[src/rtl/rgb_wheel_pkg.sv]
// Shared types and colour-wheel helpers for the RGB wheel sequencer.
package rgb_wheel_pkg;

    typedef enum logic [1:0] {
        OP_RUN        = 2'd0,
        OP_PAUSE      = 2'd1,
        OP_STEP       = 2'd2,
        OP_SET_BRIGHT = 2'd3
    } cmd_op_t;

    typedef enum logic {
        S_RUN   = 1'b0,
        S_PAUSE = 1'b1
    } seq_state_t;

    localparam int         NUM_PHASES = 6;
    localparam int         PHASE_W    = 3;
    localparam int         RGB_W      = 3;
    localparam logic [2:0] LAST_PHASE = 3'd5;

    // Lit mask ordered {R,G,B}, active-high.
    function automatic logic [RGB_W-1:0] phase_to_rgb(input logic [PHASE_W-1:0] phase);
        logic [RGB_W-1:0] mask;
        case (phase)
            3'd0:    mask = 3'b100;
            3'd1:    mask = 3'b110;
            3'd2:    mask = 3'b010;
            3'd3:    mask = 3'b011;
            3'd4:    mask = 3'b001;
            3'd5:    mask = 3'b101;
            default: mask = 3'b000;
        endcase
        return mask;
    endfunction

    function automatic logic [PHASE_W-1:0] phase_inc(input logic [PHASE_W-1:0] phase);
        return (phase >= LAST_PHASE) ? 3'd0 : phase + 3'd1;
    endfunction

endpackage

[src/rtl/rgb_pwm.sv]
// Global-brightness PWM: free-running counter gates the lit mask onto active-low pins.
// Latency: pins reflect lit/bright/counter one cycle later (registered outputs).
// Backpressure: none; consumes inputs every cycle.
module rgb_pwm
    import rgb_wheel_pkg::*;
#(
    parameter int PWM_BITS = 8
) (
    input  logic                i_clk,
    input  logic                i_rst_n,
    input  logic [RGB_W-1:0]    i_lit,
    input  logic [PWM_BITS-1:0] i_bright,
    output logic [RGB_W-1:0]    o_rgb_n
);

    logic [PWM_BITS-1:0] r_pwm_cnt;
    logic [RGB_W-1:0]    r_rgb_n;
    logic                w_on;
    logic [RGB_W-1:0]    w_rgb_n_nxt;

    // Strict less-than: bright=0 is always dark, full scale leaves one dark slot.
    always_comb begin
        w_on        = (r_pwm_cnt < i_bright);
        w_rgb_n_nxt = ~(i_lit & {RGB_W{w_on}});
    end

    always_ff @(posedge i_clk or negedge i_rst_n) begin
        if (!i_rst_n) begin
            r_pwm_cnt <= '0;
            r_rgb_n   <= '1;
        end else begin
            r_pwm_cnt <= r_pwm_cnt + PWM_BITS'(1);
            r_rgb_n   <= w_rgb_n_nxt;
        end
    end

    assign o_rgb_n = r_rgb_n;

endmodule

[src/rtl/rgb_wheel_sequencer.sv]
// Steps the RGB LED through a six-phase colour wheel with global PWM brightness.
// Latency: commands take effect the cycle after accept; pins lag phase by one cycle.
// Backpressure: cmd_ready is low only in reset; every command is single-cycle.
module rgb_wheel_sequencer
    import rgb_wheel_pkg::*;
#(
    parameter int CLK_HZ        = 12000000,
    parameter int STEPS_PER_SEC = 6,
    parameter int PWM_BITS      = 8
) (
    input  logic                clk,
    input  logic                rst_n,
    input  logic                cmd_valid,
    output logic                cmd_ready,
    input  logic [1:0]          cmd_op,
    input  logic [PWM_BITS-1:0] cmd_data,
    output logic [2:0]          phase,
    output logic                running,
    output logic                RGB_R,
    output logic                RGB_G,
    output logic                RGB_B
);

    localparam int STEP_TICKS = CLK_HZ / STEPS_PER_SEC;
    localparam int TICK_W     = (STEP_TICKS > 1) ? $clog2(STEP_TICKS) : 1;
    localparam logic [TICK_W-1:0] TICK_LAST = TICK_W'(STEP_TICKS - 1);

    seq_state_t          r_state;
    logic [PHASE_W-1:0]  r_phase;
    logic [TICK_W-1:0]   r_tick_cnt;
    logic [PWM_BITS-1:0] r_bright;
    logic                r_cmd_ready;

    seq_state_t          w_state_nxt;
    logic [PHASE_W-1:0]  w_phase_nxt;
    logic [TICK_W-1:0]   w_tick_nxt;
    logic [PWM_BITS-1:0] w_bright_nxt;
    cmd_op_t             w_op;
    logic                w_accept;
    logic                w_tc;
    logic                w_step;
    logic                w_freeze;
    logic [RGB_W-1:0]    w_lit;
    logic [RGB_W-1:0]    w_rgb_n;

    always_comb begin
        w_state_nxt  = r_state;
        w_phase_nxt  = r_phase;
        w_tick_nxt   = r_tick_cnt;
        w_bright_nxt = r_bright;

        w_op     = cmd_op_t'(cmd_op);
        w_accept = cmd_valid & r_cmd_ready;
        w_tc     = (r_state == S_RUN) && (r_tick_cnt == TICK_LAST);
        w_step   = w_accept && (w_op == OP_STEP);
        // A PAUSE freezes the count it sees, unless the terminal count wins this cycle.
        w_freeze = w_accept && (w_op == OP_PAUSE);

        if (w_step || w_tc) begin
            w_phase_nxt = phase_inc(r_phase);
            w_tick_nxt  = '0;
        end else if ((r_state == S_RUN) && !w_freeze) begin
            w_tick_nxt = r_tick_cnt + TICK_W'(1);
        end

        if (w_accept) begin
            case (w_op)
                OP_RUN:        w_state_nxt  = S_RUN;
                OP_PAUSE:      w_state_nxt  = S_PAUSE;
                OP_SET_BRIGHT: w_bright_nxt = cmd_data;
                default:       w_state_nxt  = r_state;
            endcase
        end
    end

    always_ff @(posedge clk or negedge rst_n) begin
        if (!rst_n) begin
            r_state     <= S_RUN;
            r_phase     <= '0;
            r_tick_cnt  <= '0;
            r_bright    <= '1;
            r_cmd_ready <= 1'b0;
        end else begin
            r_state     <= w_state_nxt;
            r_phase     <= w_phase_nxt;
            r_tick_cnt  <= w_tick_nxt;
            r_bright    <= w_bright_nxt;
            r_cmd_ready <= 1'b1;
        end
    end

    assign w_lit = phase_to_rgb(r_phase);

    rgb_pwm #(
        .PWM_BITS (PWM_BITS)
    ) u_pwm (
        .i_clk    (clk),
        .i_rst_n  (rst_n),
        .i_lit    (w_lit),
        .i_bright (r_bright),
        .o_rgb_n  (w_rgb_n)
    );

    assign cmd_ready = r_cmd_ready;
    assign phase     = r_phase;
    assign running   = (r_state == S_RUN);
    assign RGB_R     = w_rgb_n[2];
    assign RGB_G     = w_rgb_n[1];
    assign RGB_B     = w_rgb_n[0];

endmodule
[config.mk]
export PLATFORM = asap7
export DESIGN_NAME = rgb_wheel_sequencer
export DESIGN_NICKNAME = d
export VERILOG_FILES = /design/src/rtl/rgb_wheel_pkg.sv /design/src/rtl/rgb_pwm.sv /design/src/rtl/rgb_wheel_sequencer.sv
export SDC_FILE = /design/constraint.sdc
export NUM_CORES = 1
export LEC_CHECK = 0
export ABC_CLOCK_PERIOD_IN_PS = 220
export BUFFER_PORTS_ARGS = -buffer_cell BUFx2_ASAP7_75t_R
export CORE_UTILIZATION = 60
export CORNER = BC
export CTS_CLUSTER_SIZE = 25
export DETAILED_ROUTE_END_ITERATION = 16
export PLACE_DENSITY = 0.81
export REMOVE_ABC_BUFFERS = 1
export SLEW_MARGIN = 15
export SYNTH_ARGS = -nofsm -noshare
export SYNTH_HDL_FRONTEND = slang
export SYNTH_SLANG_ARGS = --single-unit
[constraint.sdc]
# times in ps, capacitances in fF
create_clock -name clk -period 220 [get_ports clk]
set_input_delay 33 -clock clk [delete_from_list [all_inputs] [get_ports clk]]
set_output_delay 33 -clock clk [all_outputs]
set_load 1 [all_outputs]
Word level (Yosys, flattened, before mapping)
Index checks and enable logic that the tools add are counted.
W data, S select, Z words.
- register bits after elaboration: 45
- bits of input ports: 13
- word-level logic and storage cells: 42
- bitwise gates (word level): 4
- mux-type cells: 5
- eq/ne operators: 9
- order comparisons: 2
- add/sub/neg operators: 3
- reductions and logical operators: 12
- operators with widths (cell ; count):
    $mux W21 ; 2
    $add A21 B1 Y21 const B ; 1
    $eq A21 B21 Y1 const B ; 1
    $pmux W3 S6 ; 1
    $add A8 B1 Y8 const B ; 1
    $lt A8 B8 Y1 ; 1
    $eq A3 B2 Y1 const B ; 2
    $eq A3 B3 Y1 const B ; 2
    $eq A2 B2 Y1 const B ; 2
    $logic_and A1 B1 Y1 ; 4
    $reduce_and A2 Y1 ; 2
    $reduce_bool A2 Y1 ; 2
    $add A3 B1 Y3 const B ; 1
    $and A3 B3 Y3 ; 1
    $eq A3 B1 Y1 const B ; 1
    $ge A3 B3 Y1 const B ; 1
    $logic_not A3 Y1 ; 1
    $mux W3 ; 1
    $not A3 Y3 ; 1
    $eq A2 B1 Y1 const B ; 1
    $logic_not A2 Y1 ; 1
    $pmux W1 S2 ; 1
    $and A1 B1 Y1 ; 1
    $logic_not A1 Y1 ; 1
    other kinds (2) ; 2

Longest topological paths before layout
Gate-level depths: netlist of the first run.
- depth after elaboration: 6
- gate-level depth with buffers: 7
- mapped depth without buffers: 5

Cells and area by module
From an unflattened synthesis of the first run, not the netlist that was laid out.
- cell total of the unflattened synthesis: 230
- area, all modules: 35.867 µm²
- modules (own cells, without submodules) (module ; cells each ; area an instance (µm²) ; seq. area each (µm²) ; times used):
    rgb_wheel_sequencer ; 174 ; 26.506 ; 12.889 ; 1
    rgb_pwm ; 56 ; 9.360 ; 4.170 ; 1

Least setup slack after synthesis of the first run
No wires, ideal clock.
- path type: reg2reg
- from: reg r_tick_cnt[10]
- to: reg r_tick_cnt[18]
- clock period less this slack: 209.0 ps
- path slack: 11.0 ps
- arrival: 194.4 ps
- stages on the path, launching flop included: 7
- library setup time: 14.5 ps
- path through: DFFASRHQNx1 > BUFx6f > OR4x1 > OR4x1 > OR4x1 > XOR2x2 > AND2x4
- longest elaborated chain between the ends: 4
- elaborated cells between the ends (all ways): 7
- those cells by class: 1 x add/sub; 1 x eq/ne; 2 x mux; 3 x reduce/logical
- ends and longest elaborated chain (what ; line ; text):
    from (decl) ; rgb_wheel_sequencer.sv:30 ; logic [TICK_W-1:0] r_tick_cnt;
    from (signal assigned) ; rgb_wheel_sequencer.sv:86 ; r_tick_cnt <= w_tick_nxt;
    parallel branches: the longest is 4 deep, another holds $add A21 B1 Y21 ; -- ;
Several ways; the timed one is not identified. The select of a mux whose other input is x is not followed.
A chain may end at the register's enable or synchronous reset.

Final worst setup path of the first run
- from: reg r_tick_cnt[7]
- to: reg r_tick_cnt[18]
Same word-level chain as after synthesis.

==> results of run 1 <==
## flip-flops by register name, summed over array words and instances (netlist names)
| signal | count |
|---|---|
| phase | 3 |
| cmd_ready | 1 |
| r_tick_cnt | 21 |
| u_pwm.o_rgb_n | 3 |
| r_state | 1 |
| u_pwm.r_pwm_cnt | 8 |
| r_bright | 8 |
## layout by cell type (no fill, tap or decap), types with 2 or more instances in the layout
cell,n
AND2x2,11
AND3x1,21
AND4x1,3
AND5x1,4
AO21x1,17
AO22x1,3
BUFx2,27
BUFx3,18
DFFASRHQNx1,45
INVx1,33
INVx4,2
NAND2x1,12
NAND3x1,2
NOR2x1,12
OA211x2,2
OA21x2,11
OAI21x1,8
OR3x1,14
OR4x1,10
OR4x2,5
OR5x1,5
TIEHIx1,46
XNOR2x2,9
XOR2x2,5
## through the flow
| step | utilization (%) | hold WS (ps) | worst slack [ps] | std cells | total power, W |
|---|---|---|---|---|---|
| global route | 73.4 | 0.167 | 3.49 | 390 | 0.000802 |
| global placement | 72.2 | 47.3 | 14.6 | 381 | 0.000632 |
| finish | 73.4 | 2.55 | 4.72 | 390 | 0.000778 |
| floorplan | - | 7.21 | 1.61 | 287 | 0.000553 |
| detailed placement | 72.2 | 48.1 | 12.5 | 381 | 0.000635 |
| CTS | 73.3 | 2.01 | 6.87 | 389 | 0.000777 |
## logic make-up (layout without fill, tap and decap cells)
family,after synthesis,in the layout
AOI/OAI and AO/OA,46,46
xor gates and xnor gates,14,14
adders and majority gates,1,1
buffers and inverters,42,80
DFF,45,45
other,1,46
and+or+nand+nor,102,102
## power by group through the flow
stage	combinational (W)	sequential, W	clock, W
final	0.000280	0.000350	0.000148
after global routing	0.000293	0.000353	0.000156
after CTS	0.000279	0.000349	0.000148
after detailed placement	0.000279	0.000357	0
after global placement	0.000275	0.000356	0
after floorplan	0.000186	0.000367	0
## worst max-delay path by stage
stage / startpoint / endpoint / slack [ps] / cells past startpoint
after CTS: r_tick_cnt[7] / r_tick_cnt[18] / 7 / 5
after global placement: r_tick_cnt[7] / r_tick_cnt[18] / 15 / 5
after global routing: r_tick_cnt[7] / r_tick_cnt[18] / 3 / 5
after floorplan: r_tick_cnt[9] / r_tick_cnt[18] / 2 / 5
final: r_tick_cnt[7] / r_tick_cnt[18] / 5 / 5
after detailed placement: r_tick_cnt[7] / r_tick_cnt[18] / 12 / 5
## routing by layer
metal  global-route usage (%)  share of wire [%]  wire (µm)  vias up
M5                       2.34                2.4         16        0
M3                       17.7                 51        339      190
M4                       2.12                9.9         65       22
M7                          0                  0          0        -
M6                          0                  0          0        0
M2                       19.5                 36        236     1482
M1                          -                  -          -      987
## final cells by class
cell class	count	area (µm²)
clock buffers	6	0.437
fillers	300	15.6
flip-flops and latches	45	17.1
inverters	33	1.44
clock inverters	2	0.175
repair buffers	39	3.11
well taps	56	1.63
multi-input cells	163	17.3
tie cells	46	2.01
## what timing repair did
| item | 4_1_cts | 5_1_grt |
|---|---|---|
| hold endpoints to repair | 0 | 1 |
| setup buffers | 0 | 0 |
| hold buffers | 0 | 1 |
| resized for setup | 0 | 0 |
==> out/metrics.yaml, run 1 <==
synthesis:
  synth_area_leader_cell: "DFFASRHQNx1"
  synth_xor_area_share_pct: 6.11
  syn_area_um2: 36.7
  synth_comb_area_leader: "simple AND/OR/NAND/NOR gates"
  synth_top_area_share_pct: 46.4
  synth-simple-area-share_pct: 26.8
  ys_top_cells_by_area: "DFFASRHQNx1, AND3x1, AO21x1, INVx1, XNOR2x2"
  async_flop_share_pct: 100
  synthDistinctLibCells: 33
  synthMostInstantiatedCell: "DFFASRHQNx1"
  dominantRegCellSynth: "DFFASRHQNx1"
  synth_compound_area_share_pct: 13.7
  yosysSeqAreaShare_pct: 46.4
  syn_inst: 251
  synth_fa_ha_area_share_pct: 0.357
  ys_warn_count: 1
  ys_ff_latch: 45
  synth_commonest_cells: "DFFASRHQNx1, INVx1, AND3x1"
  syn_avg_cell_area_um2: 0.146
global_routing:
  grt_pass1_wl_um: 1080
  grt_pass1_vias: 2403
  globalRouteOverflowTotal: 0
  grt_max_degree: 37
  grt_usage_pct: 8.56
clock_network:
  htreeDepth: 2
  clk_pin_slew_ps: 32
  clk-insertion-delay-late_ps: 42
  cts-buffers-inserted: 5
  cts_buffer_depth: 2
  cts-root-buf: "BUFx2"
  cts.sink_count: 45
  cts_tree: "done"
placement:
  portBuffers: 20
  gp_congestion: 0.581
  dpl-instance-area_um2: 42.5
  hpwl_um: 491
worst_hold_path:
  worstHoldEndpoint: "r_bright[7]"
  min_path_type: "in -> reg"
  hold_depth: 2
  hold_start: "cmd_data[7]"
power_and_ir_drop:
  power_density_nw_per_um2: 18000
  ir_drop_uv: 3970
  switching_power_w: 0.000286
  clockPowerShare_pct: 19.0
  p_int_w: 0.000492
  switching_share_pct: 36.7
  combPwrFrac_pct: 36.0
  seq_power_share_pct: 45.0
  leakage_nw: 21.3
sta:
  tns_ps: 0
  report.final.slew_viol_count: 0
  tightest_slew_ps: 127
  skew_ps: 4.35
  finalCritPeriodShare_pct: 97.9
  final.min_clock_period_ps: 215
  finalSetupViolCount: 0
  rsz0062_at_grt: "false"
  fmax_ghz: 4.65
  maxSlewHeadroom_pct: 60.3
  hold_violations: 0
floorplanning:
  io_pins: 21
  start_util_pct: 62.5
  die_h_um: 9.82
  placementRows: 28
  die_w_um: 9.82
  die_area_um2: 96.5
  core-area_um2: 58.8
run_status:
  status: "finished, final reports clean"
detailed_routing:
  ant_nets: 0
  initialDrtViolationCount: 47
  drt_wl_total_um: 659
  drc_errors: 0
  vias: 2681
  dr.pass1.iters: 3
  wl_per_cell_um: 1.69
  viasPerCell: 6.87
critical_path:
  path_cells: "OR4x2, OR4x1, OR4x1, XOR2x2, AND2x4"
  r2r_start: "r_tick_cnt[7]"
  max_stage_delay_ps: 56
  cp_top_family: "simple AND/OR/NAND/NOR gates"
  worstSetupPathType: "reg -> reg"
  worst_setup_path_end_kind: "register"
  r2r-end: "r_tick_cnt[18]"
  worstPathArrival_ps: 244
  critPathSlowestCell: "DFFASRHQNx1"
  path_max_fanout: 5
  start_kind: "register"
  r2r_slack_ps: 5
  rr_worst_depth: 5
  cpMostUsedCell: "OR4x1"
  critical_path_buf_inv_count: 0
  cp_data_required_time_ps: 249
layout:
  syn_to_final_growth_pct: 17.5
  finish.net_count: 346
  antenna_cells: 0
  final_area_um2: 43.1
  final_layout_size_suffix_gt1_share_pct: 28.1
run:
  max_cap_viol_count: 0
(Power assumes the default switching activity.)
==> run 2, diff against run 1 <==
SYNTH_HIERARCHICAL = 1   (was not set)
SYNTH_MINIMUM_KEEP_SIZE = 0   (was not set)
==> out/metrics.yaml, run 2 <==
detailed_routing:
  m2_length_um: 214
  ant_nets: 0
  wl_m4_um: 52
  initialDrtViolationCount: 53
  top_layer: "M5"
  m3RoutedLength_um: 282
  dr.pass1.iters: 2
  wl_per_cell_um: 1.58
  vias: 2351
  drc_errors: 0
  viasPerCell: 6.55
  drt_wl_total_um: 567
critical_path:
  path_max_fanout: 7
  rr_worst_depth: 5
  r2r-end: "phase[1]"
  critPathSlowestCell: "DFFASRHQNx1"
  cp_top_family: "simple AND/OR/NAND/NOR gates"
  crit_end: "phase[1]"
  worst_setup_path_end_kind: "register"
  worstSetupStartpoint: "r_tick_cnt[1]"
  r2r_slack_ps: 8
  start_kind: "register"
  max_stage_delay_ps: 51
  critical_path_buf_inv_count: 0
  worstPathArrival_ps: 239
  path_cells: "OR4x2, OR2x6, OR4x2, NAND2x1, AO211x2"
  cp_data_required_time_ps: 248
  worstSetupPathType: "reg -> reg"
  r2r_start: "r_tick_cnt[1]"
  cp_num_cells: 5
  cpMostUsedCell: "OR4x2"
floorplanning:
  start_util_pct: 61.9
  die_area_um2: 94.7
  io_pins: 21
  die_h_um: 9.73
  placementRows: 28
  core-area_um2: 58.0
  die_w_um: 9.73
placement:
  dp.cells: 351
  gp_congestion: 0.535
  portBuffers: 20
  pre_cts_slack_ps: 10.1
  hpwl_um: 428
clock_network:
  cts.sink_count: 45
  cts_buffer_depth: 2
  cts_resized: 0
  hold_buffers: 0
  cts-buffers-inserted: 5
  clk_pin_slew_ps: 28
  htreeDepth: 2
  cts-root-buf: "BUFx2"
  cts_tree: "done"
  clk-insertion-delay-late_ps: 41
power_and_ir_drop:
  seq_power_share_pct: 43.9
  leakage_nw: 21.0
  power_density_nw_per_um2: 18400
  ir_drop_uv: 3300
  switching_power_w: 0.000248
  clockPowerShare_pct: 19.6
  switching_share_pct: 32.5
  combPwrFrac_pct: 36.5
  p_int_w: 0.000515
synthesis:
  ys_warn_count: 33
  synth_top_area_share_pct: 47.6
  yosysSeqAreaShare_pct: 47.6
  ys_ff_latch: 45
  syn_area_um2: 35.9
  syn_inst: 230
  ys_top_cells_by_area: "DFFASRHQNx1, XOR2x2, AND3x1, OAI21x1, OR3x1"
  synthMostInstantiatedCell: "DFFASRHQNx1"
  synthDistinctLibCells: 32
  async_flop_share_pct: 100
  syn_avg_cell_area_um2: 0.156
  synth_area_leader_cell: "DFFASRHQNx1"
  dominantRegCellSynth: "DFFASRHQNx1"
  synth_commonest_cells: "DFFASRHQNx1, INVx1, AND3x1"
global_routing:
  grt_pass1_wl_um: 940
  grt_max_degree: 32
  globalRouteOverflowTotal: 0
  grt_usage_pct: 7.53
  grt_pass1_vias: 2165
run_status:
  status: "finished, final reports clean"
layout:
  regMostFlops: "r_tick_cnt"
  fin_util_pct: 71.6
  antenna_cells: 0
  syn_to_final_growth_pct: 15.7
  instances_no_fill: 359
  reg_top3: "r_tick_cnt: 21 flops, r_bright: 8 flops, u_pwm/r_pwm_cnt: 8 flops"
  layout_common_cells: "TIEHIx1, DFFASRHQNx1, BUFx2"
  final_layout_size_suffix_gt1_share_pct: 32.3
  layout_commonest_cell: "TIEHIx1"
  finish.net_count: 316
  largest_reg_flops: 21
sta:
  fmax_ghz: 4.72
  setup_slack_ps: 8.32
  report.final.slew_viol_count: 0
  finalCritPeriodShare_pct: 96.2
  hold_violations: 0
  skew_ps: 4.66
  finalSetupViolCount: 0
  maxSlewHeadroom_pct: 62.5
  tightest_slew_ps: 120
  final.min_clock_period_ps: 212
  rsz0062_at_grt: "false"
  tns_ps: 0
run:
  max_cap_viol_count: 0
worst_hold_path:
  min_path_type: "in -> reg"
==> run 2: changes by cell type in the layout (fill, tap and decap cells not counted), sizes merged, moves of 2 or more <==
cell   change
BUF        -9
NAND2      -4
OAI21      +4
OA211      -2
NOR2      -12
INV       -12
OR2        +9
AND5       -4
AO21       -4
XOR2       +6
XNOR2      -3
==> run 2: how the worst min path moves through the flow <==
stage	slack (ps)	cells after the start	endpoint	startpoint
after floorplan	7	0	r_bright[0]	rst_n
after global placement	48	1	r_tick_cnt[14]	r_tick_cnt[14]
after detailed placement	46	1	r_tick_cnt[14]	r_tick_cnt[14]
after CTS	3	2	r_bright[3]	cmd_data[3]
after global routing	1	2	r_bright[3]	cmd_data[3]
final	4	2	r_bright[2]	cmd_data[2]
==> run 2: timing repair <==
action	CTS	global route
endpoints found under the hold margin	0	0
setup buffers	0	1
endpoints found under the setup margin	0	2
==> run 2: power by group through the flow <==
stage | Combinational [W] | Clock (W) | Sequential (W)
global route | 0.000290 | 0.000158 | 0.000339
detailed placement | 0.000271 | 0 | 0.000345
global placement | 0.000267 | 0 | 0.000344
finish | 0.000278 | 0.000150 | 0.000335
CTS | 0.000272 | 0.000152 | 0.000337
floorplan | 0.000217 | 0 | 0.000343
==> run 2: worst reg2reg max path: stages (launching register included) <==
cell and delay [ps]:
DFFASRHQNx1 51, OR4x2 38, OR2x6 24, OR4x2 35, NAND2x1 23, AO211x2 28
==> run 2: area by class of cell <==
class / instances / area [µm²]
repair buffers: 29 / 2.25
inverters: 23 / 1.01
fillers: 300 / 16.5
tie cells: 46 / 2.01
well taps: 56 / 1.63
clock buffers: 7 / 0.612
multi-input cells: 153 / 16.9
flip-flops and latches: 45 / 17.1
==> run 2: layer usage <==
| layer | up-vias | global-route usage, % |
|---|---|---|
| M7 | - | 0 |
| M6 | 0 | 0 |
| M5 | 0 | 3.08 |
| M4 | 14 | 1.64 |
| M3 | 132 | 15.1 |
| M2 | 1315 | 16.9 |
| M1 | 890 | - |
==> run 2: logic make-up after synthesis <==
logic type / share of synthesized area [%]
xor+xnor: 7.64
buf+inv: 4.96
flops: 47.6
compound gates: 13.3
other cells: 0.244
simple gates: 25.6
fa+ha+maj: 0.732
==> run 2: through the flow <==
step / hold slack, ps / total power [W] / cell area, µm²
floorplan: 7.21 / 0.000560 / 37.0
global placement: 48.0 / 0.000611 / 40.8
detailed placement: 46.5 / 0.000616 / 40.8
CTS: 3.23 / 0.000761 / 41.4
global route: 1.37 / 0.000786 / 41.5
finish: 4.13 / 0.000763 / 41.5
